### src/rtl/memory_dumper.sv
// memory_dumper: streams a contiguous range of ternary RAM out over valid/ready after CPU halt
module memory_dumper #(
  parameter int WORD_SIZE     = 9,
  parameter int MEM_ADDR_SIZE = 9,
  parameter int CNT_W         = 16
) (
  input  logic                       clock,
  input  logic                       reset,
  input  logic                       start_dump,
  input  logic [2*MEM_ADDR_SIZE-1:0] dump_base,
  input  logic [CNT_W-1:0]           dump_count,
  output logic [2*MEM_ADDR_SIZE-1:0] mem_addr,
  output logic                       mem_read,
  input  logic [2*WORD_SIZE-1:0]     mem_read_data,
  output logic [2*WORD_SIZE-1:0]     out_data,
  output logic                       out_valid,
  input  logic                       out_ready,
  output logic                       out_last,
  output logic                       busy,
  output logic                       dump_complete
);
  localparam int AW = 2*MEM_ADDR_SIZE;
  localparam int DW = 2*WORD_SIZE;
  typedef enum logic [2:0] {IDLE, READ, WAIT, HOLD, DONE} state_t;
  state_t          state_q, state_d;
  logic [AW-1:0]   addr_q, addr_d, mem_addr_q, mem_addr_d;
  logic [CNT_W-1:0] cnt_q, cnt_d;
  logic [DW-1:0]   out_data_q, out_data_d;
  logic            mem_read_q, mem_read_d, out_valid_q, out_valid_d, out_last_q, out_last_d;
  logic            busy_q, busy_d, done_q, done_d, start_hit;

  function automatic logic [AW-1:0] addr_norm(input logic [AW-1:0] a);
    logic [AW-1:0] r;
    for (int i = 0; i < MEM_ADDR_SIZE; i++) r[2*i+:2] = &a[2*i+:2] ? 2'b10 : a[2*i+:2];
    return r;
  endfunction

  function automatic logic [DW-1:0] data_norm(input logic [DW-1:0] a);
    logic [DW-1:0] r;
    for (int i = 0; i < WORD_SIZE; i++) r[2*i+:2] = &a[2*i+:2] ? 2'b10 : a[2*i+:2];
    return r;
  endfunction

  // Ternary +1 with ripple carry; all-2s wraps silently to all-0s.
  function automatic logic [AW-1:0] addr_inc(input logic [AW-1:0] a);
    logic [AW-1:0] r;
    logic c;
    r = a;
    c = 1'b1;
    for (int i = 0; i < MEM_ADDR_SIZE; i++) begin
      if (c) begin
        r[2*i+:2] = a[2*i+:2] == 2'b00 ? 2'b01 : a[2*i+:2] == 2'b01 ? 2'b10 : 2'b00;
        c = a[2*i+1];
      end
    end
    return r;
  endfunction

  // Busy rises combinationally in the start cycle so even an empty dump shows one busy cycle.
  assign start_hit     = state_q == IDLE && start_dump;
  assign busy          = busy_q | start_hit;
  assign mem_addr      = mem_addr_q;
  assign mem_read      = mem_read_q;
  assign out_data      = out_data_q;
  assign out_valid     = out_valid_q;
  assign out_last      = out_last_q;
  assign dump_complete = done_q;

  // Next-state and next-output logic; outputs are registered from the upcoming state.
  always_comb begin
    state_d     = state_q;
    addr_d      = addr_q;
    cnt_d       = cnt_q;
    out_data_d  = out_data_q;
    out_valid_d = out_valid_q;
    out_last_d  = out_last_q;
    busy_d      = busy_q;
    case (state_q)
      IDLE: if (start_dump) begin
        addr_d  = addr_norm(dump_base);
        cnt_d   = dump_count;
        busy_d  = dump_count != '0;
        state_d = dump_count == '0 ? DONE : READ;
      end
      READ: state_d = WAIT;
      WAIT: begin
        out_data_d  = data_norm(mem_read_data);
        out_valid_d = 1'b1;
        out_last_d  = cnt_q == CNT_W'(1);
        state_d     = HOLD;
      end
      HOLD: if (out_ready) begin
        out_valid_d = 1'b0;
        out_last_d  = 1'b0;
        cnt_d       = cnt_q - CNT_W'(1);
        addr_d      = addr_inc(addr_q);
        busy_d      = !out_last_q;
        state_d     = out_last_q ? DONE : READ;
      end
      DONE: state_d = IDLE;
      default: state_d = IDLE;
    endcase
    mem_read_d = state_d == READ;
    mem_addr_d = state_d == READ ? addr_d : mem_addr_q;
    done_d     = state_d == DONE;
  end

  // State and output registers with synchronous active-low reset that aborts any dump.
  always_ff @(posedge clock) begin
    if (!reset) begin
      state_q     <= IDLE;
      addr_q      <= '0;
      mem_addr_q  <= '0;
      cnt_q       <= '0;
      out_data_q  <= '0;
      mem_read_q  <= 1'b0;
      out_valid_q <= 1'b0;
      out_last_q  <= 1'b0;
      busy_q      <= 1'b0;
      done_q      <= 1'b0;
    end else begin
      state_q     <= state_d;
      addr_q      <= addr_d;
      mem_addr_q  <= mem_addr_d;
      cnt_q       <= cnt_d;
      out_data_q  <= out_data_d;
      mem_read_q  <= mem_read_d;
      out_valid_q <= out_valid_d;
      out_last_q  <= out_last_d;
      busy_q      <= busy_d;
      done_q      <= done_d;
    end
  end
endmodule

### config.mk
export PLATFORM = asap7
export DESIGN_NAME = memory_dumper
export DESIGN_NICKNAME = d
export VERILOG_FILES = /design/src/rtl/memory_dumper.sv
export SDC_FILE = /design/constraint.sdc
export NUM_CORES = 1
export LEC_CHECK = 0
export BUFFER_PORTS_ARGS = -buffer_cell BUFx3_ASAP7_75t_R
export CORE_MARGIN = 0.75
export CORE_UTILIZATION = 40
export CORNER = WC
export DETAILED_ROUTE_END_ITERATION = 7
export SYNTH_ARGS = -nofsm -noshare
export SYNTH_HDL_FRONTEND = slang
export SYNTH_SLANG_ARGS = --single-unit
### constraint.sdc
# times in ps, capacitances in fF
create_clock -name clock -period 1090 [get_ports clock]
set_clock_uncertainty 10 [all_clocks]
set_input_delay 109 -clock clock [delete_from_list [all_inputs] [get_ports clock]]
set_output_delay 109 -clock clock [all_outputs]
set_load 2 [all_outputs]
## Word-level counts from Yosys, hierarchy flattened

Index checks and enable logic that the tools add are counted.

| storage, ports and cells | value |
|---|---|
| register bits after elaboration | 78 |
| ROM bits | 0 |
| output and inout bits | 41 |
| memories | 0 |
| input port bits | 56 |
| bits in writable memories | 0 |
| bits in latches | 0 |
| word-level logic and storage cells | 147 |

| cells by class | value |
|---|---|
| reductions and logical operators | 36 |
| multiplexer cells | 82 |
| divide/modulo/power cells | 0 |
| magnitude comparators | 0 |
| bitwise logic cells | 1 |
| $add $sub $neg | 1 |
| shift operators | 0 |
| eq/ne operators | 17 |
| multipliers | 0 |

Operator list:

| operator | count |
|---|---|
| two-way mux 2 bit | 44 |
| AND reduction 2 bit | 19 |
| two-way mux 18 bit | 2 |
| one-hot mux 18 bit (2 select lines) | 1 |
| two-way mux 16 bit | 2 |
| one-hot mux 16 bit (2 select lines) | 1 |
| two-way mux 1 bit | 24 |
| == test 2 x 1 -> 1 bit, second input constant | 9 |
| logical NOT 2 bit | 9 |
| == test 16 x 1 -> 1 bit, second input constant | 1 |
| logical NOT 16 bit | 1 |
| nonzero test 16 bit | 1 |
| subtractor 16 x 1 -> 16 bit, second input constant | 1 |
| two-way mux 3 bit | 4 |
| one-hot mux 3 bit (4 select lines) | 1 |
| == test 3 x 1 -> 1 bit, second input constant | 2 |
| == test 3 x 2 -> 1 bit, second input constant | 2 |
| one-hot mux 1 bit (2 select lines) | 3 |
| inequality test 2 bit, second input constant | 2 |
| nonzero test 2 bit | 2 |
| == test 3 bit, second input constant | 1 |
| logical NOT 3 bit | 1 |
| AND reduction 3 bit | 1 |
| logical AND 1 bit | 1 |
| 2 further kinds | 2 |

## Logic depth before layout (Yosys ltp)

Gate-level depths: netlist (run 1).

| logic depth | value |
|---|---|
| word-level depth | 24 |
| mapped depth | 9 |
| gate-level depth less buffers | 5 |

## Worst setup path after synthesis (run 1)

Ideal clock, no wire load.

| timing | value |
|---|---|
| kind | input port to flip-flop |
| start point | input dump_count[5] |
| end point | register mem_addr_q[4] (netlist: mem_addr[4]) |
| buffers on the path | 2 |
| data required time | 1052.7 ps |
| stages | 7 |
| library setup time | 27.3 ps |
| setup slack | 617.5 ps |
| arrival | 435.2 ps |
| cells stage by stage | OR4x1 -> OR5x1 -> OAI21x1 -> BUFx6f -> AO221x1 -> OA211x2 -> BUFx3 |

| on the way | value |
|---|---|
| longest elaborated chain between the ends | 5 |

Ends and longest elaborated chain:

| what | RTL line | RTL |
|---|---|---|
| from (decl) | 11 | `input logic [CNT_W-1:0] dump_count,` |
| logical NOT 16 bit | 83 | `state_d = dump_count == '0 ? DONE : READ;` |
| two-way mux 3 bit | 83 |  |
| two-way mux 3 bit | 79 | `IDLE: if (start_dump) begin` |
| one-hot mux 3 bit (4 select lines) | 78 | `case (state_q)` |
| == test 3 x 1 -> 1 bit | 104 | `mem_addr_d = state_d == READ ? addr_d : mem_addr_q;` |
| to (signal assigned) | 124 | `mem_addr_q <= mem_addr_d;` |
| to (decl) | 26 | `logic [AW-1:0] addr_q, addr_d, mem_addr_q, mem_addr_d;` |

Every way passes these cells.
A chain may end at the register's enable or synchronous reset.

## Final worst setup path (run 1)

| timing | value |
|---|---|
| start point | register state_q[0] |
| end point | register mem_addr_q[9] (netlist: mem_addr[9]) |

| on the way | value |
|---|---|
| longest elaborated chain between the ends | 3 |
| elaborated cells on any way between the ends | 9 |

Ends and longest elaborated chain:

| what | RTL line | RTL |
|---|---|---|
| from (decl) | 25 | `state_t state_q, state_d;` |
| from (signal assigned) | 122 | `state_q <= state_d;` |
| == test 3 x 2 -> 1 bit (tied with other cells) | 78 |  |
| one-hot mux 3 bit (4 select lines) | 78 |  |
| == test 3 x 1 -> 1 bit | 104 |  |

Several ways; a longest one is shown, not always the timed one.

==> impl_metrics.yaml, run 1 <==
timing:
  fmax_mhz: 1690
  tns_ps: 0
  setup_viol: 0
  holdWs_ps: 55.4
  rsz0062_at_grt: "no"
  worst-slew-pin-transition_ps: 237
  setup_ws_ps: 499
  fin_crit_sh: 0.542
  maxSlewViolCount: 0
  finalHoldViolCount: 0
  min_period_ps: 591
  slew_headroom: 0.259
route:
  drc: 0
  wl_m3_um: 617
  wl_um: 1340
  drt-m2-wl_um: 531
  antenna_left: 0
  routedWlPerCell_um: 1.97
  vias_per_cell: 7.09
  via_count: 4830
  drt_iter0_markers: 89
  drt-pass1-iter-count: 6
  dr_wl_m4_um: 113
critical_path:
  start_kind: "register"
  slowest_stage: "AND4x2"
  cp_cell_sequence: "AND4x2 > OAI21x1 > BUFx2 > AND2x2 > OA211x2"
  r2r-start: "state_q[0]$_SDFF_PN0_"
  crit_arrival_ps: 670
  r2r_setup_slack_ps: 499
  cp-endpoint: "mem_addr[9]$_SDFFE_PN0P_"
  r2r-end: "mem_addr[9]$_SDFFE_PN0P_"
  rr_worst_depth: 5
  cpPeakStageDelay_ps: 145
  cpLargestDelayFamily: "simple AND/OR/NAND/NOR gates"
  worstPathRequired_ps: 1169
  path_max_fanout: 22
  crit_start: "state_q[0]$_SDFF_PN0_"
  cp-end-kind: "register"
  cp.buffers_inverters: 1
  worstSetupPathDepth: 5
  worstSetupPathType: "register to register"
power:
  powerDensity_nw_per_um2: 2380
  power.static_leakage_nw: 918
  ir_drop_v: 0.000684
finish:
  nFillCells: 822
  area_growth_pct: 12.9
  drive_above_1_share: 0.411
  final_nets: 640
  seq_area_um2: 22.5
  multi_input_area_um2: 32.8
  num_antenna_cells: 0
  final_cells: 681
floorplanning:
  fp.coreArea_um2: 157
  start_util: 0.410
  die_y_um: 14.2
  row_count: 46
  dieWidth_um: 14.2
  die-area_um2: 201
  ios: 97
placed_design:
  place.gp.congestion: 0.567
  dp_hpwl_um: 987
  dpl_worst_slack_ps: 493
  placed_cells: 665
  io_buffers: 96
global_route:
  grt_util_all_layers: 0.0823
  grt_pass1_wl_um: 2080
  grt_pass1_vias: 4557
  grt_max_degree: 46
  grt_overflow: 0
synthesis:
  syn_area_um2: 64.3
  synth_nets: 588
  yosys_warnings: 1
  ys_types: 35
  synth_ff_type: "DFFHQNx1"
  avgSynthCellArea_um2: 0.121
  ys_ff_latch: 77
  ys_async_sr_fraction: 0
  postSynthCellCount: 532
  yosysSeqAreaShare: 0.349
clock_network:
  path_clk_slew_ps: 40
  cts_max_path_buffers: 2
  cts_setup_buffers: 0
  clk_latency_ps: 95
  root_buffer: "BUFx4"
  cts_tree: "done"
  numCtsBuffers: 9
  clock_sinks: 77
  h-tree-depth: 3
  hold_buffers: 0
  cts_resized: 0
run:
  cap_violations: 0
run_status:
  outcome: "finished clean"
worst_hold_path:
  hp-class: "primary input to register"
==> cell type report <==
class,instances,share of cell area
clock buffer,12,0.0225
clock inverter,4,0.00442
tap,92,0.0370
multi-input combinational,306,0.451
inverter,88,0.0534
sequential,77,0.309
timing repair buffer,102,0.122
==> flip-flops by register name, indices dropped and copies added (netlist names) <==
name / count
addr_q: 18
busy_q: 1
cnt_q: 16
mem_addr: 18
mem_read: 1
out_data: 18
out_last: 1
out_valid: 1
state_q: 3
==> through the flow <==
stage / util / power [mW] / cell area, um2
floorplan: - / 0.120 / 64.3
global placement: 0.450 / 0.127 / 70.6
detailed placement: 0.450 / 0.127 / 70.6
CTS: 0.462 / 0.174 / 72.6
global route: 0.462 / 0.178 / 72.6
finish: 0.462 / 0.173 / 72.6
==> per-layer routing <==
metal  share of wire  vias to the layer above  track usage
M6                 0                        0            0
M7                 0                        -            0
M5             0.058                        0       0.0400
M4             0.084                       77       0.0231
M2              0.40                     2551        0.182
M3              0.46                      285        0.158
M1                 -                     1917            -
==> where the power goes <==
group / switching [mW] / total, mW / internal [mW]
logic: 0.0223 / 0.0454 / 0.0223
clock network: 0.0244 / 0.0483 / 0.0239
registers: 0.00489 / 0.0793 / 0.0742
==> kinds of logic (layout without fill, tap and decap cells) <==
family                 Yosys count  count (layout)  synth area share
DFF                             77              77             0.349
buffers and inverters          149             206             0.141
AOI/OAI and AO/OA              125             125             0.232
and+or+nand+nor                181             181             0.278
==> worst register-to-register path, stage by stage, from the launching register on <==
cell      delay (ps)
DFFHQNx1         143
AND4x2           145
OAI21x1           37
BUFx2             94
AND2x2            97
OA211x2           61
==> cells in the mapped netlist, types with 12 or more instances <==
| library cell | count | area [um2] |
|---|---|---|
| INVx1 | 87 | 3.81 |
| DFFHQNx1 | 77 | 22.5 |
| OA21x2 | 34 | 3.47 |
| AO21x1 | 13 | 1.14 |
| BUFx3 | 19 | 1.66 |
| AND3x1 | 25 | 2.19 |
| NAND3x1 | 15 | 2.41 |
| OA211x2 | 30 | 3.50 |
| AND4x1 | 23 | 2.35 |
| AO221x1 | 12 | 1.75 |
| NAND2x1 | 23 | 2.01 |
| AND2x2 | 49 | 4.29 |
| BUFx2 | 35 | 2.55 |
| OR3x1 | 12 | 1.05 |
==> worst min-delay path by stage <==
| stage | startpoint | to | slack, ps | cells after the start |
|---|---|---|---|---|
| 6_report | mem_read_data[6] | out_data[6]$_SDFFE_PN0P_ | 55 | 3 |
| 5_1_grt | mem_read_data[6] | out_data[6]$_SDFFE_PN0P_ | 47 | 3 |
| 2_1_floorplan | busy_q$_SDFFE_PN0P_ | busy_q$_SDFFE_PN0P_ | 76 | 1 |
| 4_1_cts | mem_read_data[6] | out_data[6]$_SDFFE_PN0P_ | 52 | 3 |
| 3_5_place_dp | busy_q$_SDFFE_PN0P_ | busy_q$_SDFFE_PN0P_ | 80 | 1 |
| 3_3_place_gp | busy_q$_SDFFE_PN0P_ | busy_q$_SDFFE_PN0P_ | 79 | 1 |
==> cell usage in the layout (no fill, tap or decap), types with 2 or more instances in the layout <==
cell / n
AO221x1: 12
BUFx4: 9
AO21x1: 13
NAND2x1: 23
OR5x1: 4
OR4x1: 7
NAND3x1: 15
OAI21x1: 7
AO33x2: 2
AND2x2: 49
OR3x1: 12
AOI21x1: 9
NOR2x1: 11
BUFx2: 7
OA21x2: 34
AND3x1: 25
AO32x1: 6
AND5x1: 8
OAI22x1: 2
OA211x2: 30
DFFHQNx1: 77
AND4x1: 23
AO211x2: 3
INVx1: 87
AO22x1: 3
BUFx3: 96
AOI211x1: 2
INVx3: 4
No activity file was read; power rests on OpenSTA's default activity.
==> run 2: changes to the inputs <==
Settings changed: ABC_AREA set to 1.
Clock period 1090 ps to 564 ps, I/O delays scaled along.
==> impl_metrics.yaml, run 2 <==
run_status:
  outcome: "finished clean"
critical_path:
  start_kind: "register"
  cpLargestDelayFamily: "simple AND/OR/NAND/NOR gates"
  cp_cell_sequence: "INVx3 > AND3x1 > NAND2x1 > NAND2x2 > INVx3 > NAND2x2 > NOR2x2 > INVx2 > NOR2x1 > NOR2x1"
  slowest_stage: "DFFHQNx1"
  cp-end-kind: "register"
  path_max_fanout: 13
  worstSetupPathType: "register to register"
  worstPathRequired_ps: 626
  cp.buffers_inverters: 3
  r2r_setup_slack_ps: 39
  cpPeakStageDelay_ps: 113
  crit_arrival_ps: 587
clock_network:
  hold_buffers: 1
  clock_sinks: 77
  cts_resized: 0
  cts_tree: "done"
  path_clk_slew_ps: 39
  cts_setup_buffers: 0
  h-tree-depth: 3
  cts_max_path_buffers: 2
  clk_latency_ps: 94
  root_buffer: "BUFx4"
  numCtsBuffers: 9
finish:
  layout_common_cells: "BUFx3 (98), INVx1 (95), DFFHQNx1 (77), NAND2x1 (49), NOR2x1 (49)"
  stdcell_area_um2: 79.1
  num_antenna_cells: 0
  final_common_cell: "BUFx3"
  drive_above_1_share: 0.325
  final_nets: 715
  area_growth_pct: 19.7
power:
  power.static_leakage_nw: 1000
  ir_drop_v: 0.00148
  powerDensity_nw_per_um2: 5200
  pwr-share-seq: 0.383
  intPower_mw: 0.283
  p_comb_frac: 0.312
  power.switching_mw: 0.127
  p_sw_frac: 0.308
  clkPwrFrac: 0.306
floorplanning:
  dieWidth_um: 14.3
  fp.coreArea_um2: 162
  start_util: 0.407
  ios: 97
  row_count: 47
  die_y_um: 14.3
  die-area_um2: 206
synthesis:
  synth_xor_area_frac: 0.0170
  synth.most_common_cell: "INVx1"
  synth_area_leader_cell: "DFFHQNx1"
  avgSynthCellArea_um2: 0.118
  ys_async_sr_fraction: 0
  synth_comb_area_leader: "simple AND/OR/NAND/NOR gates"
  ys_ff_latch: 77
  postSynthCellCount: 562
  synthSimpleGateAreaFrac: 0.284
  yosys_warnings: 1
  synth_compound_area_frac: 0.255
  synth_nets: 618
  yosysSeqAreaShare: 0.340
  synthAdderAreaFrac: 0
  synth_top_cell_area_share: 0.340
  ys_types: 35
  synth_common_cells: "INVx1 (96), DFFHQNx1 (77), NAND2x1 (49), NOR2x1 (49), AOI21x1 (41)"
  synth_ff_type: "DFFHQNx1"
  syn_area_um2: 66.0
  synth_area_leaders: "DFFHQNx1 (34%), AOI21x1 (7.2%), NAND2x1 (6.5%)"
timing:
  fin_crit_sh: 0.931
  min_period_ps: 525
  worst-slew-pin-transition_ps: 185
  rsz0062_at_grt: "no"
  maxSlewViolCount: 0
  fmax_mhz: 1900
  slew_headroom: 0.421
  setup_viol: 0
  finalHoldViolCount: 0
  tns_ps: 0
global_route:
  grt_overflow: 0
  grt_pass1_wl_um: 2170
  grt_max_degree: 29
  grt_pass1_vias: 4579
  grt_util_all_layers: 0.0814
route:
  drt-pass1-iter-count: 4
  drt_iter0_markers: 79
  drc: 0
  vias_per_cell: 6.34
  routedWlPerCell_um: 1.77
  via_count: 4803
  wl_um: 1340
  antenna_left: 0
worst_hold_path:
  hp-class: "primary input to register"
placed_design:
  dp_hpwl_um: 1000
  io_buffers: 96
  place.gp.congestion: 0.545
  placed_cell_area_um2: 75.7
run:
  cap_violations: 0
[run 2: cell types whose count changed in the layout (fill, tap and decap cells not counted), moves of 7 or more]
cell / before / now
AO221x1: 12 / 0
AND5x1: 8 / 0
OAI21x1: 7 / 31
AO21x1: 13 / 36
OA211x2: 30 / 4
BUFx2: 7 / 15
AND2x2: 49 / 25
NAND2x1: 23 / 49
NOR2x1: 11 / 49
INVx1: 87 / 95
AOI21x1: 9 / 41
AND4x1: 23 / 2
NAND3x1: 15 / 8
[run 2: per-stage QoR]
stage | power [mW] | hold WS, ps | util | cells | setup WS, ps
2_1_floorplan | 0.264 | 63.3 | - | 562 | 77.9
3_3_place_gp | 0.290 | 90.2 | 0.466 | 735 | 61.4
3_5_place_dp | 0.291 | 90.7 | 0.466 | 735 | 51.3
4_1_cts | 0.413 | 1.61 | 0.484 | 752 | 40.7
5_1_grt | 0.425 | 0.111 | 0.487 | 758 | 17.9
6_report | 0.411 | 5.34 | 0.487 | 758 | 38.9
[run 2: layer usage]
layer  vias up  track usage  wire, um
M1        1996            -         -
M2        2515        0.190       563
M3         223        0.153       627
M4          69       0.0247        98
M5           0       0.0302        51
M6           0            0         0
M7           -            0         0
[run 2: power by group through the flow]
stage,Sequential (mW),Clock [mW],Combinational (mW)
after global routing,0.158,0.132,0.136
final,0.157,0.126,0.128
after global placement,0.162,0,0.127
after detailed placement,0.162,0,0.128
after CTS,0.157,0.127,0.129
after floorplan,0.162,0,0.103
[run 2: cell type report]
type	count	area (um2)
fillers	887	83.3
multi-input cells	357	36.7
flip-flops and latches	77	22.5
repair buffers	114	9.81
inverters	100	4.51
clock buffers	15	2.76
well taps	94	2.74
clock inverters	1	0.0729
[run 2: cell families after synthesis]
family / count (synthesis)
and+or+nand+nor: 195
xor gates and xnor gates: 7
AOI/OAI and AO/OA: 155
DFF: 77
buffers and inverters: 128
[run 2: path summary, 6_finish.rpt]
path	from	end	cells after the start
min reg2reg	mem_addr[13]$_SDFFE_PN0P_	mem_addr[13]$_SDFFE_PN0P_	3
min	dump_count[11]	cnt_q[11]$_SDFFE_PN0P_	4
max	state_q[0]$_SDFF_PN0_	mem_addr[6]$_SDFFE_PN0P_	10
max reg2reg	state_q[0]$_SDFF_PN0_	mem_addr[6]$_SDFFE_PN0P_	10
[run 2: tightest hold or removal path: cells and delay by family]
family                 cells  cell delay [ps]
buffers and inverters      1               24
AOI/OAI and AO/OA          3               54
==> run 3: changes to the inputs <==
Clock period 564 ps to 430 ps, I/O delays scaled along.
==> impl_metrics.yaml, run 3 (same netlist as run 2, synthesis figures left out) <==
critical_path:
  rr_worst_depth: 11
  r2r-end: "mem_addr[1]$_SDFFE_PN0P_"
  cp-end-kind: "register"
  start_kind: "register"
  worstPathRequired_ps: 493
  r2r-start: "state_q[1]$_SDFF_PN0_"
  path_max_fanout: 5
  crit_arrival_ps: 500
  r2r_setup_slack_ps: -7
  worstSetupPathType: "register to register"
floorplanning:
  fp.coreArea_um2: 162
  ios: 97
  die_y_um: 14.3
  dieWidth_um: 14.3
  start_util: 0.407
  row_count: 47
  die-area_um2: 206
clock_network:
  clk_latency_ps: 94
  numCtsBuffers: 9
  cts_tree: "done"
  h-tree-depth: 3
  clock_sinks: 77
  path_clk_slew_ps: 40
  cts_max_path_buffers: 2
  root_buffer: "BUFx4"
route:
  drt_iter0_markers: 49
  drt-m2-wl_um: 598
  wl_um: 1400
  dr_wl_m4_um: 93
  antenna_left: 0
  wl_m3_um: 651
  drt-pass1-iter-count: 2
  vias_per_cell: 6.22
  routedWlPerCell_um: 1.69
  drc: 0
  via_count: 5132
  routed.top_layer: "M5"
power:
  p_sw_frac: 0.337
  powerDensity_nw_per_um2: 6080
  ir_drop_v: 0.00180
  clkPwrFrac: 0.219
  power.static_leakage_nw: 1110
  p_comb_frac: 0.384
  pwr-share-seq: 0.397
  power.total_mw: 0.514
  intPower_mw: 0.340
  power.switching_mw: 0.173
finish:
  layout_common_cells: "BUFx3 (107), INVx1 (95), DFFHQNx1 (77), BUFx2 (62)"
  area_growth_pct: 27.9
  final_common_cell: "BUFx3"
  final_nets: 782
  nFillCells: 902
  num_antenna_cells: 0
  drive_above_1_share: 0.393
  final_cells: 825
placed_design:
  place.gp.congestion: 0.541
  dp_hpwl_um: 1060
  placed_cells: 776
  io_buffers: 96
  dpl_worst_slack_ps: -5.07
timing:
  maxSlewViolCount: 0
  rsz0062_at_grt: "yes"
  fin_crit_sh: 1.02
  tns_ps: -8.56
  setup_viol: 5
  min_period_ps: 437
  slew_headroom: 0.526
  worst-slew-pin-transition_ps: 152
  fmax_mhz: 2290
  setup_ws_ps: -7.11
  finalHoldViolCount: 0
run:
  cap_violations: 0
run_status:
  failed_checks: "setup timing"
  outcome: "finished with violations"
global_route:
  grt_pass1_vias: 5073
  grt_max_degree: 29
  grt_pass1_wl_um: 2310
  grt_overflow: 0
  grt_util_all_layers: 0.0862
worst_hold_path:
  min_from: "dump_base[13]"
  hold_depth: 5
  hp-class: "primary input to register"
  holdPathEnd: "mem_addr[12]$_SDFFE_PN0P_"
run 3: metrics by stage:
| stage | utilization | hold slack, ps | instance area, um2 |
|---|---|---|---|
| after detailed placement | 0.488 | 91.0 | 79.2 |
| after floorplan | - | 49.9 | 66.1 |
| after CTS | 0.515 | 0.461 | 83.7 |
| after global placement | 0.488 | 90.5 | 79.2 |
| final | 0.520 | 3.42 | 84.5 |
| after global routing | 0.520 | 0.0831 | 84.5 |
run 3: routing by layer:
metal  GRT usage  up-vias
M7             0        -
M6             0        0
M5        0.0304        0
M3         0.167      225
M4        0.0208       66
M2         0.201     2711
M1             -     2130
run 3: final cells by class:
cell class	count	area (um2)	share of cell area
Inverter	100	4.52	0.0535
Tap cell	94	2.74	0.0324
Timing Repair Buffer	181	16.1	0.191
Sequential cell	77	22.5	0.266
Multi-Input combinational cell	357	36.9	0.437
Clock buffer	13	1.47	0.0174
Clock inverter	3	0.306	0.00362
run 3: worst max-delay path, cell delays in order, from the launching register on:
cell and delay, ps:
DFFHQNx1 95, BUFx3 38, AND3x4 41, NAND2x2 23, NAND2x2 21, NAND2x2 23, INVx3 18, NAND2x2 19
NOR2x2 33, BUFx6f 37, AO21x1 42, NOR2x2 16
run 3: timing repair:
item	4_1_cts	5_1_grt
endpoints found under the setup margin	19	32
pin swaps	2	3
resized for setup	11	9
cloned	1	0
setup buffers	6	2
hold buffers	22	2
hold endpoints to repair	26	2
run 3: power by group through the flow:
stage          sequential [mW]  combinational, mW  clock (mW)
2_1_floorplan            0.212              0.134           0
3_3_place_gp             0.211              0.184           0
3_5_place_dp             0.211              0.185           0
4_1_cts                  0.204              0.195       0.114
5_1_grt                  0.205              0.209       0.120
6_report                 0.204              0.198       0.112
run 3: worst max path at each step:
stage,startpoint,endpoint,slack (ps)
6_report,state_q[1]$_SDFF_PN0_,mem_addr[1]$_SDFFE_PN0P_,-7
4_1_cts,state_q[1]$_SDFF_PN0_,mem_addr[6]$_SDFFE_PN0P_,-9
5_1_grt,state_q[2]$_SDFF_PN0_,mem_addr[1]$_SDFFE_PN0P_,-23
3_3_place_gp,state_q[2]$_SDFF_PN0_,mem_addr[6]$_SDFFE_PN0P_,4
3_5_place_dp,state_q[1]$_SDFF_PN0_,mem_addr[12]$_SDFFE_PN0P_,-5
2_1_floorplan,state_q[2]$_SDFF_PN0_,mem_addr[1]$_SDFFE_PN0P_,-56
